$ cat config.mk
export PLATFORM = asap7
export DESIGN_NAME = memory_stage
export DESIGN_NICKNAME = d
export VERILOG_FILES = /design/src/rtl/memory_stage.sv
export SDC_FILE = /design/constraint.sdc
export NUM_CORES = 1
export LEC_CHECK = 0
export BUFFER_PORTS_ARGS = -buffer_cell BUFx3_ASAP7_75t_R
export CORE_MARGIN = 1.5
export CORE_UTILIZATION = 57
export CORNER = WC
export CTS_CLUSTER_DIAMETER = 5
export DETAILED_ROUTE_END_ITERATION = 16
export GPL_TIMING_DRIVEN = 1
export PLACE_DENSITY = 0.86
export SYNTH_ARGS = -nofsm -noshare
export SYNTH_HDL_FRONTEND = slang
export SYNTH_SLANG_ARGS = --single-unit
$ cat constraint.sdc
# times in ps, capacitances in fF
create_clock -name clk -period 890 [get_ports clk]
set_input_delay 89 -clock clk [delete_from_list [all_inputs] [get_ports clk]]
set_output_delay 89 -clock clk [all_outputs]
set_load 0.5 [all_outputs]
$ cat src/rtl/memory_stage.sv
// Memory pipeline stage: issues loads/stores on a single-outstanding req/ack bus,
// steers byte lanes, extends load data, and flags misaligned or timed-out accesses.
module memory_stage #(
  parameter int TIMEOUT_CYCLES = 16
) (
  input  logic        clk,
  input  logic        reset,

  input  logic        i_valid,
  input  logic [31:0] i_inst,
  input  logic [31:0] i_alu_result,
  input  logic [31:0] i_store_data,
  input  logic        i_mem_rw,
  input  logic [2:0]  i_load_store_mode,
  input  logic [1:0]  i_wb_sel,
  input  logic        i_reg_wr_en,
  input  logic        i_pc_sel,
  input  logic [31:0] i_pc,
  input  logic [31:0] i_pc_inc,

  output logic        o_stall,

  output logic        o_dmem_req,
  output logic        o_dmem_we,
  output logic [31:0] o_dmem_addr,
  output logic [31:0] o_dmem_wdata,
  output logic [3:0]  o_dmem_be,
  input  logic        i_dmem_ack,
  input  logic [31:0] i_dmem_rdata,

  output logic        o_mem_valid,
  output logic [31:0] o_mem_inst,
  output logic [31:0] o_mem_alu_result,
  output logic [31:0] o_mem_load_data,
  output logic [1:0]  o_mem_wb_sel,
  output logic        o_mem_reg_wr_en,
  output logic        o_mem_pc_sel,
  output logic [31:0] o_mem_pc,
  output logic [31:0] o_mem_pc_inc,
  output logic [1:0]  o_mem_fault
);

  localparam int CW = (TIMEOUT_CYCLES > 1) ? $clog2(TIMEOUT_CYCLES) : 1;
  localparam logic [CW-1:0] TIMEOUT_LAST = CW'(TIMEOUT_CYCLES - 1);

  localparam logic [1:0] FAULT_NONE      = 2'b00;
  localparam logic [1:0] FAULT_MISALIGN  = 2'b01;
  localparam logic [1:0] FAULT_TIMEOUT   = 2'b10;

  typedef enum logic [0:0] {
    S_IDLE = 1'b0,
    S_WAIT = 1'b1
  } state_t;

  state_t      state_q, state_d;
  logic [CW-1:0] cnt_q, cnt_d;

  logic        dmem_req_q, dmem_req_d;
  logic        dmem_we_q, dmem_we_d;
  logic [31:0] dmem_addr_q, dmem_addr_d;
  logic [31:0] dmem_wdata_q, dmem_wdata_d;
  logic [3:0]  dmem_be_q, dmem_be_d;
  logic [2:0]  mode_q, mode_d;

  logic        mem_valid_q, mem_valid_d;
  logic [31:0] mem_inst_q, mem_inst_d;
  logic [31:0] mem_alu_result_q, mem_alu_result_d;
  logic [31:0] mem_load_data_q, mem_load_data_d;
  logic [1:0]  mem_wb_sel_q, mem_wb_sel_d;
  logic        mem_reg_wr_en_q, mem_reg_wr_en_d;
  logic        mem_pc_sel_q, mem_pc_sel_d;
  logic [31:0] mem_pc_q, mem_pc_d;
  logic [31:0] mem_pc_inc_q, mem_pc_inc_d;
  logic [1:0]  mem_fault_q, mem_fault_d;

  logic        is_load, is_store, mem_op;
  logic        size_byte, size_half;
  logic        misaligned;
  logic [1:0]  lane;
  logic [31:0] st_wdata;
  logic [3:0]  st_be;
  logic [31:0] ld_data;

  function automatic logic [31:0] extend_load(input logic [31:0] rdata,
                                              input logic [1:0]  ln,
                                              input logic [2:0]  mode);
    logic [7:0]  b;
    logic [15:0] h;
    case (ln)
      2'd0:    b = rdata[7:0];
      2'd1:    b = rdata[15:8];
      2'd2:    b = rdata[23:16];
      default: b = rdata[31:24];
    endcase
    h = ln[1] ? rdata[31:16] : rdata[15:0];
    case (mode)
      3'b000:  extend_load = {{24{b[7]}}, b};
      3'b001:  extend_load = {{16{h[15]}}, h};
      3'b100:  extend_load = {24'b0, b};
      3'b101:  extend_load = {16'b0, h};
      default: extend_load = rdata;
    endcase
  endfunction

  // Undefined size encodings fall into the word case everywhere.
  assign is_load    = i_valid && (i_inst[6:0] == 7'b0000011);
  assign is_store   = i_valid && i_mem_rw;
  assign mem_op     = is_load || is_store;
  assign size_byte  = (i_load_store_mode[1:0] == 2'b00);
  assign size_half  = (i_load_store_mode[1:0] == 2'b01);
  assign lane       = i_alu_result[1:0];
  assign misaligned = (size_half && lane[0]) ||
                      (!size_byte && !size_half && (lane != 2'b00));

  always_comb begin
    st_wdata = i_store_data;
    st_be    = 4'b1111;
    if (size_byte) begin
      st_wdata = {4{i_store_data[7:0]}};
      st_be    = 4'b0001 << lane;
    end else if (size_half) begin
      st_wdata = {2{i_store_data[15:0]}};
      st_be    = 4'b0011 << lane;
    end
  end

  // The latched alu result keeps the byte offset that the bus address drops.
  assign ld_data = extend_load(i_dmem_rdata, mem_alu_result_q[1:0], mode_q);

  always_comb begin
    state_d          = state_q;
    cnt_d            = cnt_q;
    dmem_req_d       = dmem_req_q;
    dmem_we_d        = dmem_we_q;
    dmem_addr_d      = dmem_addr_q;
    dmem_wdata_d     = dmem_wdata_q;
    dmem_be_d        = dmem_be_q;
    mode_d           = mode_q;
    mem_valid_d      = mem_valid_q;
    mem_inst_d       = mem_inst_q;
    mem_alu_result_d = mem_alu_result_q;
    mem_load_data_d  = mem_load_data_q;
    mem_wb_sel_d     = mem_wb_sel_q;
    mem_reg_wr_en_d  = mem_reg_wr_en_q;
    mem_pc_sel_d     = mem_pc_sel_q;
    mem_pc_d         = mem_pc_q;
    mem_pc_inc_d     = mem_pc_inc_q;
    mem_fault_d      = mem_fault_q;
    o_stall          = 1'b0;

    case (state_q)
      S_IDLE: begin
        mem_valid_d      = i_valid;
        mem_inst_d       = i_inst;
        mem_alu_result_d = i_alu_result;
        mem_load_data_d  = 32'b0;
        mem_wb_sel_d     = i_wb_sel;
        mem_reg_wr_en_d  = i_reg_wr_en;
        mem_pc_sel_d     = i_pc_sel;
        mem_pc_d         = i_pc;
        mem_pc_inc_d     = i_pc_inc;
        mem_fault_d      = FAULT_NONE;
        if (mem_op && misaligned) begin
          mem_fault_d     = FAULT_MISALIGN;
          mem_reg_wr_en_d = 1'b0;
        end else if (mem_op) begin
          o_stall      = 1'b1;
          mem_valid_d  = 1'b0;
          dmem_req_d   = 1'b1;
          dmem_we_d    = is_store;
          dmem_addr_d  = {i_alu_result[31:2], 2'b00};
          dmem_wdata_d = st_wdata;
          dmem_be_d    = st_be;
          mode_d       = i_load_store_mode;
          cnt_d        = '0;
          state_d      = S_WAIT;
        end
      end

      S_WAIT: begin
        o_stall = 1'b1;
        if (i_dmem_ack) begin
          o_stall         = 1'b0;
          dmem_req_d      = 1'b0;
          mem_valid_d     = 1'b1;
          mem_fault_d     = FAULT_NONE;
          mem_load_data_d = dmem_we_q ? 32'b0 : ld_data;
          state_d         = S_IDLE;
        end else if (cnt_q == TIMEOUT_LAST) begin
          o_stall         = 1'b0;
          dmem_req_d      = 1'b0;
          mem_valid_d     = 1'b1;
          mem_fault_d     = FAULT_TIMEOUT;
          mem_reg_wr_en_d = 1'b0;
          mem_load_data_d = 32'b0;
          state_d         = S_IDLE;
        end else begin
          cnt_d = cnt_q + 1'b1;
        end
      end

      default: state_d = S_IDLE;
    endcase
  end

  always_ff @(posedge clk) begin
    if (reset) begin
      state_q          <= S_IDLE;
      cnt_q            <= '0;
      dmem_req_q       <= 1'b0;
      dmem_we_q        <= 1'b0;
      dmem_addr_q      <= 32'b0;
      dmem_wdata_q     <= 32'b0;
      dmem_be_q        <= 4'b0;
      mode_q           <= 3'b0;
      mem_valid_q      <= 1'b0;
      mem_inst_q       <= 32'b0;
      mem_alu_result_q <= 32'b0;
      mem_load_data_q  <= 32'b0;
      mem_wb_sel_q     <= 2'b0;
      mem_reg_wr_en_q  <= 1'b0;
      mem_pc_sel_q     <= 1'b0;
      mem_pc_q         <= 32'b0;
      mem_pc_inc_q     <= 32'b0;
      mem_fault_q      <= 2'b0;
    end else begin
      state_q          <= state_d;
      cnt_q            <= cnt_d;
      dmem_req_q       <= dmem_req_d;
      dmem_we_q        <= dmem_we_d;
      dmem_addr_q      <= dmem_addr_d;
      dmem_wdata_q     <= dmem_wdata_d;
      dmem_be_q        <= dmem_be_d;
      mode_q           <= mode_d;
      mem_valid_q      <= mem_valid_d;
      mem_inst_q       <= mem_inst_d;
      mem_alu_result_q <= mem_alu_result_d;
      mem_load_data_q  <= mem_load_data_d;
      mem_wb_sel_q     <= mem_wb_sel_d;
      mem_reg_wr_en_q  <= mem_reg_wr_en_d;
      mem_pc_sel_q     <= mem_pc_sel_d;
      mem_pc_q         <= mem_pc_d;
      mem_pc_inc_q     <= mem_pc_inc_d;
      mem_fault_q      <= mem_fault_d;
    end
  end

  assign o_dmem_req       = dmem_req_q;
  assign o_dmem_we        = dmem_we_q;
  assign o_dmem_addr      = dmem_addr_q;
  assign o_dmem_wdata     = dmem_wdata_q;
  assign o_dmem_be        = dmem_be_q;
  assign o_mem_valid      = mem_valid_q;
  assign o_mem_inst       = mem_inst_q;
  assign o_mem_alu_result = mem_alu_result_q;
  assign o_mem_load_data  = mem_load_data_q;
  assign o_mem_wb_sel     = mem_wb_sel_q;
  assign o_mem_reg_wr_en  = mem_reg_wr_en_q;
  assign o_mem_pc_sel     = mem_pc_sel_q;
  assign o_mem_pc         = mem_pc_q;
  assign o_mem_pc_inc     = mem_pc_inc_q;
  assign o_mem_fault      = mem_fault_q;

endmodule

==> impl_metrics.tcl, run 1 <==
set metrics [dict create \
    grt_usage 0.127 \
    fin_cells 1965 \
    hp-start "i_alu_result[0]" \
    core_sq_um 301 \
    netlist_area_sq_um 174 \
    tns_ps 0 \
    io_pins 442 \
    syn_to_final_growth_pct 24.4 \
    clkLatencyLatePin_ps 136 \
    synth.yosys.seq_area_share 0.407 \
    cts_tree "built" \
    die_y_um 20.5 \
    drc_errors 0 \
    worstSetupPathType "reg2out" \
    route.m4.wl_um 770 \
    cts_max_level 2 \
    hold_class "in2reg" \
    synthArstFlopShare 0 \
    synth_area_leader_cell "DFFHQNx1" \
    grt_pass1_vias 12538 \
    grt_pass1_wl_mm 6.81 \
    drv_slew 0 \
    cap_viol_max_count 0 \
    postSynthCellCount 1478 \
    diodes 0 \
    dp_slack_ps 304 \
    routabilityCongestion 0.617 \
    period_share 0.715 \
    root_buffer "BUFx4" \
    drt-m2-wl_mm 1.43 \
    tightest_slew_ps 319 \
    cts_resized 0 \
    finalSetupViolCount 0 \
    ys_dominant_reg_cell "DFFHQNx1" \
    power_density_nw_per_um2 3080 \
    fp-row-count 64 \
    finalHoldViolCount 0 \
    maxSlewHeadroom 0.00212 \
    synth_cell_types 30 \
    final_cell_area_sq_um 216 \
    wl_m3_mm 2.09 \
    nets 2013 \
    die_w_um 20.5 \
    cts_buffer_depth 3 \
    crit_required_ps 801 \
    numCtsBuffers 38 \
    place_area_sq_um 196 \
    vias_per_cell 7.02 \
    synth_top_area_frac 0.407 \
    via_count 13788 \
    hold_depth 2 \
    end_kind "output pin" \
    min_to "o_mem_alu_result[0]$_SDFFE_PP0N_" \
    io_buffers 439 \
    wl_per_cell_um 2.35 \
    drt-initial-drc-count 450 \
    ys_warn_count 1 \
    cp.arrival_ps 548 \
    postSynthAreaPerCell_sq_um 0.118 \
    timing.rr.end "o_dmem_addr[19]$_SDFFE_PP0P_" \
    ys_seq_elements 243 \
    period_needed_ps 637 \
    fin_ws_ps 253 \
    r2r-start "state_q$_SDFF_PP0_" \
    synthTopCellsByArea "DFFHQNx1 (41%), OA211x2 (14%), BUFx2 (12%), NAND2x1 (11%), INVx1 (6.7%)" \
    leakagePower_nw 2930 \
    dr.pass1.iters 4 \
    max_freq_ghz 1.57 \
    fin_worst_skew_ps 10.3 \
    clock-sinks 243 \
    dp_cells 1760 \
    ir_worst_vdd_mv 0.982 \
    totalPowerFinal_uw 666 \
    cp-start-kind "flip-flop" \
    clk_pin_slew_ps 23 \
    path_max_fanout 16 \
    drive_above_1_share 0.527 \
    grt-ovfl-total 0 \
    dp_hpwl_mm 3.27 \
    routed_wl_mm 4.62 \
    rsz0062_at_grt "false" \
    grt_max_degree 107 \
    r2r_cells 5 \
    status "completed" \
    reg2reg_slack_ps 270 \
    ant_nets 0 \
    dieArea_sq_um 419 \
    initial_core_util 0.577 \
]
[how the worst max path moves through the flow]
stage,startpoint,end,cells past startpoint
global route,state_q$_SDFF_PP0_,o_stall,4
floorplan,i_load_store_mode[0],o_stall,6
detailed placement,state_q$_SDFF_PP0_,o_mem_pc_inc[19]$_SDFFE_PP0N_,3
CTS,state_q$_SDFF_PP0_,o_stall,4
finish,state_q$_SDFF_PP0_,o_stall,4
global placement,state_q$_SDFF_PP0_,o_mem_pc_inc[19]$_SDFFE_PP0N_,3
[layer usage]
layer,GRT usage,vias to the layer above,part of all wire
M7,0,-,0
M6,0,0,0
M5,0.0448,2,0.070
M4,0.0706,305,0.17
M3,0.251,1216,0.45
M2,0.257,7027,0.31
M1,-,5238,-
[critical path, cell delays in order (launching register included)]
cell,delay [ps]
DFFHQNx1,169
NOR2x1,87
NAND2x1,89
NAND2x2,27
BUFx3,38
[layout by cell type, fill, tap and decap left out, drive strengths merged, types with 2 or more instances in the layout]
cell and count:
INV 276, OA33 3, AO21 29, OR4 2, AOI221 16, OAI22 2, BUF 642, AOI21 4
NAND2 220, OA21 37, OR2 30, DFFHQN 243, AO22 9, AND3 30, AO32 6, AO221 8
OA211 206, OR3 9, AO31 3, TIELO 2, NOR2 9, AND2 33, OAI21 11, NOR3 2
[Yosys cell counts, drive strengths merged, types with 11 or more instances]
| cell | instances |
|---|---|
| DFFHQN | 243 |
| INV | 268 |
| OA211 | 206 |
| OR2 | 30 |
| OA21 | 37 |
| NAND2 | 220 |
| OAI21 | 11 |
| AND2 | 33 |
| AOI221 | 16 |
| AO21 | 29 |
| BUF | 293 |
| AND3 | 30 |
[sequential cells by signal, summed over array words and instances, names as in the netlist, 2 cells and up]
name	flops
o_mem_load_data	32
o_mem_fault	2
o_dmem_be	4
o_mem_pc_inc	32
o_dmem_addr	30
cnt_q	4
o_mem_inst	32
mode_q	3
o_mem_pc	32
o_dmem_wdata	32
o_mem_alu_result	32
o_mem_wb_sel	2
[what timing repair did]
item                      CTS  global route
setup buffers               0             0
hold buffers              126            11
hold endpoints to repair  153            11
[cell type report]
class | instances | area, sq um
clock buffers | 59 | 9.70
clock inverters | 9 | 1.09
fillers | 1323 | 85.0
inverters | 268 | 11.8
multi-input cells | 673 | 70.0
flip-flops and latches | 243 | 70.9
well taps | 128 | 3.73
tie cells | 2 | 0.0875
repair buffers | 583 | 49.1
[where the power goes]
group,switching [mW],leakage [nW],total [mW],internal (mW)
Combinational,0.0443,2060,0.112,0.0652
Sequential,0.0110,670,0.282,0.271
Clock,0.104,198,0.272,0.168
Total,0.159,2930,0.666,0.504
[metrics by stage]
| step | util | hold slack [ps] |
|---|---|---|
| 4_1_cts | 0.715 | 0.882 |
| 3_5_place_dp | 0.649 | 98.8 |
| 5_1_grt | 0.718 | 2.93 |
| 6_report | 0.718 | 10.8 |
| 3_3_place_gp | 0.649 | 98.7 |
| 2_1_floorplan | - | 95.3 |
[cell families after synthesis]
group,synth area share
other,0.000251
AOI/OAI and AO/OA,0.231
buffers and inverters,0.190
and+or+nand+nor,0.171
DFF,0.407
Power figures use the tool's default switching activity.
==> run 2: changes to the inputs <==
- CORE_UTILIZATION: 57 -> 47
- PLACE_DENSITY: 0.86 -> 0.76
- clock period: 890 -> 569 ps (I/O delays scaled with it)
==> run 2 against run 1 <==
  * Largest power group unchanged
  * Count of clock-buffer cells in the layout is 2 higher
  * Wire length is 7.0% higher
  * Largest cell class unchanged
  * Sequential share of layout area is 2.3 points lower
  * Cell count is 11% higher
==> impl_metrics.tcl, run 2 (synthesized netlist as in run 1, its figures left out) <==
set metrics [dict create \
    cp.arrival_ps 480 \
    ir_worst_vdd_mv 1.72 \
    end_kind "output pin" \
    maxSlewHeadroom 0.231 \
    drive_above_1_share 0.576 \
    postCtsSetupBuffers 0 \
    io_pins 442 \
    die_w_um 22.2 \
    dp_cells 1783 \
    grt_pass1_wl_mm 7.54 \
    clkLatencyLatePin_ps 138 \
    dp_slack_ps 111 \
    period_needed_ps 537 \
    routed_wl_mm 4.94 \
    final_cell_mix "BUFx3 (445), BUFx2 (350), INVx1 (266)" \
    cp_slowest_stage_delay_ps 108 \
    max_freq_ghz 1.86 \
    finalSetupViolCount 0 \
    post-route-util 0.641 \
    path_max_fanout 38 \
    grt_usage 0.116 \
    cts_buffer_depth 3 \
    root_buffer "BUFx4" \
    finalHoldViolCount 0 \
    crit_required_ps 512 \
    leakagePower_nw 3200 \
    io_buffers 439 \
    via_count 14723 \
    power_density_nw_per_um2 4550 \
    status "completed" \
    diodes 0 \
    tightest_slew_ps 246 \
    multi_input_area_sq_um 70.0 \
    cts_tree "built" \
    cp-start-kind "flip-flop" \
    tns_ps 0 \
    grt_max_degree 112 \
    dieArea_sq_um 495 \
    fin_cells 2185 \
    cp_common_cell "BUFx3" \
    dp_hpwl_mm 3.42 \
    slowest_stage "DFFHQNx1" \
    clk_pin_slew_ps 20 \
    fp-row-count 70 \
    hold_class "in2reg" \
    rsz0062_at_grt "false" \
    cts_max_level 2 \
    syn_to_final_growth_pct 33.8 \
    ant_nets 0 \
    cap_viol_max_count 0 \
    drv_slew 0 \
    grt_pass1_vias 13916 \
    drc_errors 0 \
    core_sq_um 363 \
    seq_area_sq_um 70.9 \
    period_share 0.943 \
    numCtsBuffers 38 \
    hold_slack_ps 12.3 \
    fin_worst_skew_ps 11.6 \
    fin_ws_ps 32.3 \
    dr.pass1.iters 5 \
    path_cells "AND4x1, OAI21x1, BUFx3, NAND2x2, BUFx3" \
    worstSetupPathType "reg2out" \
    grt-ovfl-total 0 \
    die_y_um 22.2 \
    fillCellCount 1600 \
    nets 2222 \
    wl_per_cell_um 2.26 \
    final_common_cell "BUFx3" \
    routabilityCongestion 0.576 \
    vias_per_cell 6.74 \
    drt-initial-drc-count 396 \
    clock-sinks 243 \
    initial_core_util 0.479 \
]
==> run 2: cell count changes in the layout (fill, tap and decap cells not counted), sizes merged <==
cell	delta
CKINVDC	-1
INV	-2
BUF	+211
==> run 2: cell type report <==
class,instances,share of cell area
Clock inverter,6,0.00219
Sequential cell,243,0.305
Tap cell,140,0.0175
Inverter,268,0.0507
Multi-Input combinational cell,673,0.301
Timing Repair Buffer,792,0.281
Tie cell,2,0.000376
Clock buffer,61,0.0432
==> run 2: path summary, 6_finish.rpt <==
kind / startpoint / endpoint / slack [ps] / cells past startpoint
hold / removal: reset / o_mem_load_data[18]$_SDFFE_PP0P_ / 12 / 3
setup / recovery: state_q$_SDFF_PP0_ / o_stall / 32 / 5
setup reg to reg: o_mem_alu_result[1]$_SDFFE_PP0N_ / o_mem_load_data[30]$_SDFFE_PP0P_ / 62 / 6
hold reg to reg: o_mem_load_data[0]$_SDFFE_PP0P_ / o_mem_load_data[0]$_SDFFE_PP0P_ / 99 / 2
==> run 2: repair_timing <==
action / in CTS / in global routing
gates resized for setup: 0 / 0
hold buffers: 332 / 1
hold endpoints to repair: 205 / 1
==> run 2: report_power, final <==
part	internal [mW]	switching [mW]	total, mW	leakage [nW]
Clock	0.270	0.156	0.426	198
Combinational	0.115	0.0765	0.194	2340
Sequential	0.424	0.0154	0.440	670
Total	0.808	0.248	1.06	3200
==> run 2: through the flow <==
step	instance area, sq um	power (mW)
2_1_floorplan	174	0.560
3_3_place_gp	197	0.610
3_5_place_dp	197	0.611
4_1_cts	232	1.06
5_1_grt	233	1.09
6_report	233	1.06
==> run 2: per-layer routing <==
metal	part of all wire	wire, um	GRT usage	up-vias
M1	-	-	-	5655
M2	0.33	1650	0.243	7523
M3	0.45	2210	0.221	1227
M4	0.15	750	0.0599	312
M5	0.067	331	0.0477	6
M6	0	0	0	0
M7	0	0	0	-
==> run 2: critical path, delay by kind of cell, from the launching register on <==
kind	cells	cell delay (ps)
and+or+nand+nor	2	102
DFF	1	108
buffers and inverters	2	104
AOI/OAI and AO/OA	1	28
==> run 3: changes to the inputs <==
- ABC_AREA: not set -> 1
- PLACE_DENSITY: 0.76 -> 0.77
==> run 3 against run 2 <==
  * Via count is 7.0% higher
  * Clock power is 1% higher
  * Global-route usage is 0.64 points higher
  * Worst hold slack worse by 3.3 ps
  * Synthesized cell count is 11% lower
  * Register-to-register slack better by 33 ps
  * Largest cell class is now buffers
  * Largest power group unchanged
==> impl_metrics.tcl, run 3 <==
set metrics [dict create \
    root_buffer "BUFx4" \
    numCtsBuffers 38 \
    hp-start "i_store_data[1]" \
    cts_tree "built" \
    drive_above_1_share 0.608 \
    r2r_cells 9 \
    via_count 15747 \
    diodes 0 \
    final_cell_mix "BUFx2 (512), BUFx3 (441), OA21x2 (280)" \
    dp_hpwl_mm 3.32 \
    ant_nets 0 \
    dr.pass1.iters 5 \
    fp-row-count 69 \
    ys_dominant_reg_cell "DFFHQNx1" \
    clk_pin_slew_ps 21 \
    timing.rr.end "o_mem_load_data[21]$_SDFFE_PP0P_" \
    post-route-util 0.712 \
    end_kind "output pin" \
    routed_wl_mm 5.42 \
    grt_pass1_vias 14443 \
    crit_family "simple AND/OR/NAND/NOR gates" \
    totalPowerFinal_mw 1.11 \
    ir_worst_vdd_mv 1.78 \
    grt-ovfl-total 0 \
    maxSlewHeadroom 0.00685 \
    final_common_cell "BUFx2" \
    leakagePower_nw 3410 \
    period_needed_ps 534 \
    die_y_um 21.8 \
    cap_viol_max_count 0 \
    min_to "o_dmem_wdata[1]$_SDFFE_PP0P_" \
    r2r-start "mode_q[1]$_SDFFE_PP0P_" \
    drt-initial-drc-count 203 \
    ys_seq_elements 243 \
    final_cell_area_sq_um 249 \
    grt_usage 0.123 \
    status "completed" \
    critPathBufInv 2 \
    worstSetupPathType "reg2out" \
    vias_per_cell 6.58 \
    fin_worst_skew_ps 10.7 \
    hold_depth 5 \
    path_cells "NOR2x1, AND2x2, NAND2x1, AND2x4, AOI21x1, INVx1, BUFx3" \
    tightest_slew_ps 318 \
    finalSetupViolCount 0 \
    place_area_sq_um 202 \
    yosysMostFrequentCell "OA21x2" \
    finalHoldViolCount 0 \
    hold_class "in2reg" \
    initial_core_util 0.475 \
    postSynthAreaPerCell_sq_um 0.126 \
    period_share 0.939 \
    slowest_stage "DFFHQNx1" \
    rsz0062_at_grt "false" \
    clock-sinks 243 \
    cp-start-kind "flip-flop" \
    synth.yosys.seq_area_share 0.426 \
    postSynthCellCount 1320 \
    path_max_fanout 7 \
    wl_per_cell_um 2.26 \
    nets 2431 \
    tns_ps 0 \
    synthTopCellsByArea "DFFHQNx1 (43%), OA21x2 (17%), OAI21x1 (7.2%), AOI21x1 (7.0%), INVx1 (6.9%)" \
    routabilityCongestion 0.573 \
    synth_area_leader_cell "DFFHQNx1" \
    cts_buffer_depth 3 \
    crit_required_ps 512 \
    io_buffers 439 \
    ys_warn_count 1 \
    synth_common_cells "OA21x2 (280), INVx1 (264), DFFHQNx1 (243), OAI21x1 (103), AOI21x1 (100)" \
    clkLatencyLatePin_ps 140 \
    hold_slack_ps 9.05 \
    syn_to_final_growth_pct 49.9 \
    cp.arrival_ps 477 \
    io_pins 442 \
    drv_slew 0 \
    netlist_area_sq_um 166 \
    grt_pass1_wl_mm 7.65 \
    die_w_um 21.8 \
    synth_top_area_frac 0.426 \
    reg2reg_slack_ps 95 \
    synthArstFlopShare 0 \
    grt_max_degree 96 \
    max_freq_ghz 1.87 \
    cp_slowest_stage_delay_ps 94 \
    drc_errors 0 \
    dieArea_sq_um 476 \
    synth_cell_types 31 \
    core_sq_um 350 \
    power_density_nw_per_um2 4460 \
    cts_max_level 2 \
]
run 3: report_power, final:
group	total [mW]	internal, mW	switching, mW
logic	0.243	0.137	0.103
clock network	0.432	0.271	0.161
registers	0.437	0.425	0.0111
run 3: layer usage:
layer  part of all wire  routed length, um  global-route usage  up-vias
M2                 0.32               1710               0.243     8101
M5                0.063                341              0.0471        2
M7                    0                  0                   0        -
M6                    0                  0                   0        0
M3                 0.49               2640               0.248     1246
M4                 0.14                738              0.0624      358
M1                    -                  -                   -     6040
run 3: worst reg2reg max path: stages, from the launching register on:
cell and delay, ps:
DFFHQNx1 79, INVx1 87, NOR2x2 75, OAI21x1 29, OR2x2 37, OAI21x1 17, BUFx2 56, OAI21x1 31
AOI21x1 19, BUFx2 38
run 3: per-stage QoR:
step           setup slack [ps]  cells
2_1_floorplan               183   1321
3_3_place_gp                134   1830
6_report                   34.9   2394
4_1_cts                    4.94   2280
5_1_grt                    3.87   2394
3_5_place_dp                123   1830
run 3: worst max path at each step:
stage | from | end | slack (ps) | cells past startpoint
3_3_place_gp | i_alu_result[1] | o_dmem_addr[7]$_SDFFE_PP0P_ | 134 | 9
3_5_place_dp | cnt_q[0]$_SDFFE_PP0P_ | o_mem_load_data[10]$_SDFFE_PP0P_ | 123 | 7
6_report | cnt_q[0]$_SDFFE_PP0P_ | o_stall | 35 | 7
4_1_cts | cnt_q[0]$_SDFFE_PP0P_ | o_stall | 5 | 7
5_1_grt | cnt_q[1]$_SDFFE_PP0P_ | o_stall | 4 | 7
2_1_floorplan | o_mem_alu_result[1]$_SDFFE_PP0N_ | o_mem_load_data[21]$_SDFFE_PP0P_ | 183 | 8
run 3: final cells by class:
cell class | count | area [sq um]
repair buffers | 958 | 76.8
multi-input cells | 718 | 75.0
clock buffers | 64 | 10.3
fillers | 1456 | 101
flip-flops and latches | 243 | 70.9
clock inverters | 5 | 0.423
inverters | 266 | 11.8
tie cells | 2 | 0.0875
well taps | 138 | 4.02
run 3: what timing repair did:
| item | 4_1_cts | 5_1_grt |
|---|---|---|
| setup buffers | 0 | 4 |
| endpoints found under the setup margin | 1 | 1 |
| hold buffers | 381 | 110 |
| gates resized for setup | 1 | 0 |
| hold endpoints to repair | 237 | 126 |
run 3: cell families after synthesis:
logic type,Yosys count,share of synthesized area
AND/OR/NAND/NOR,157,0.0852
AO/OA/AOI/OAI,560,0.364
other,1,0.000263
buffers and inverters,358,0.123
flip-flops,243,0.426
XOR/XNOR,1,0.000964
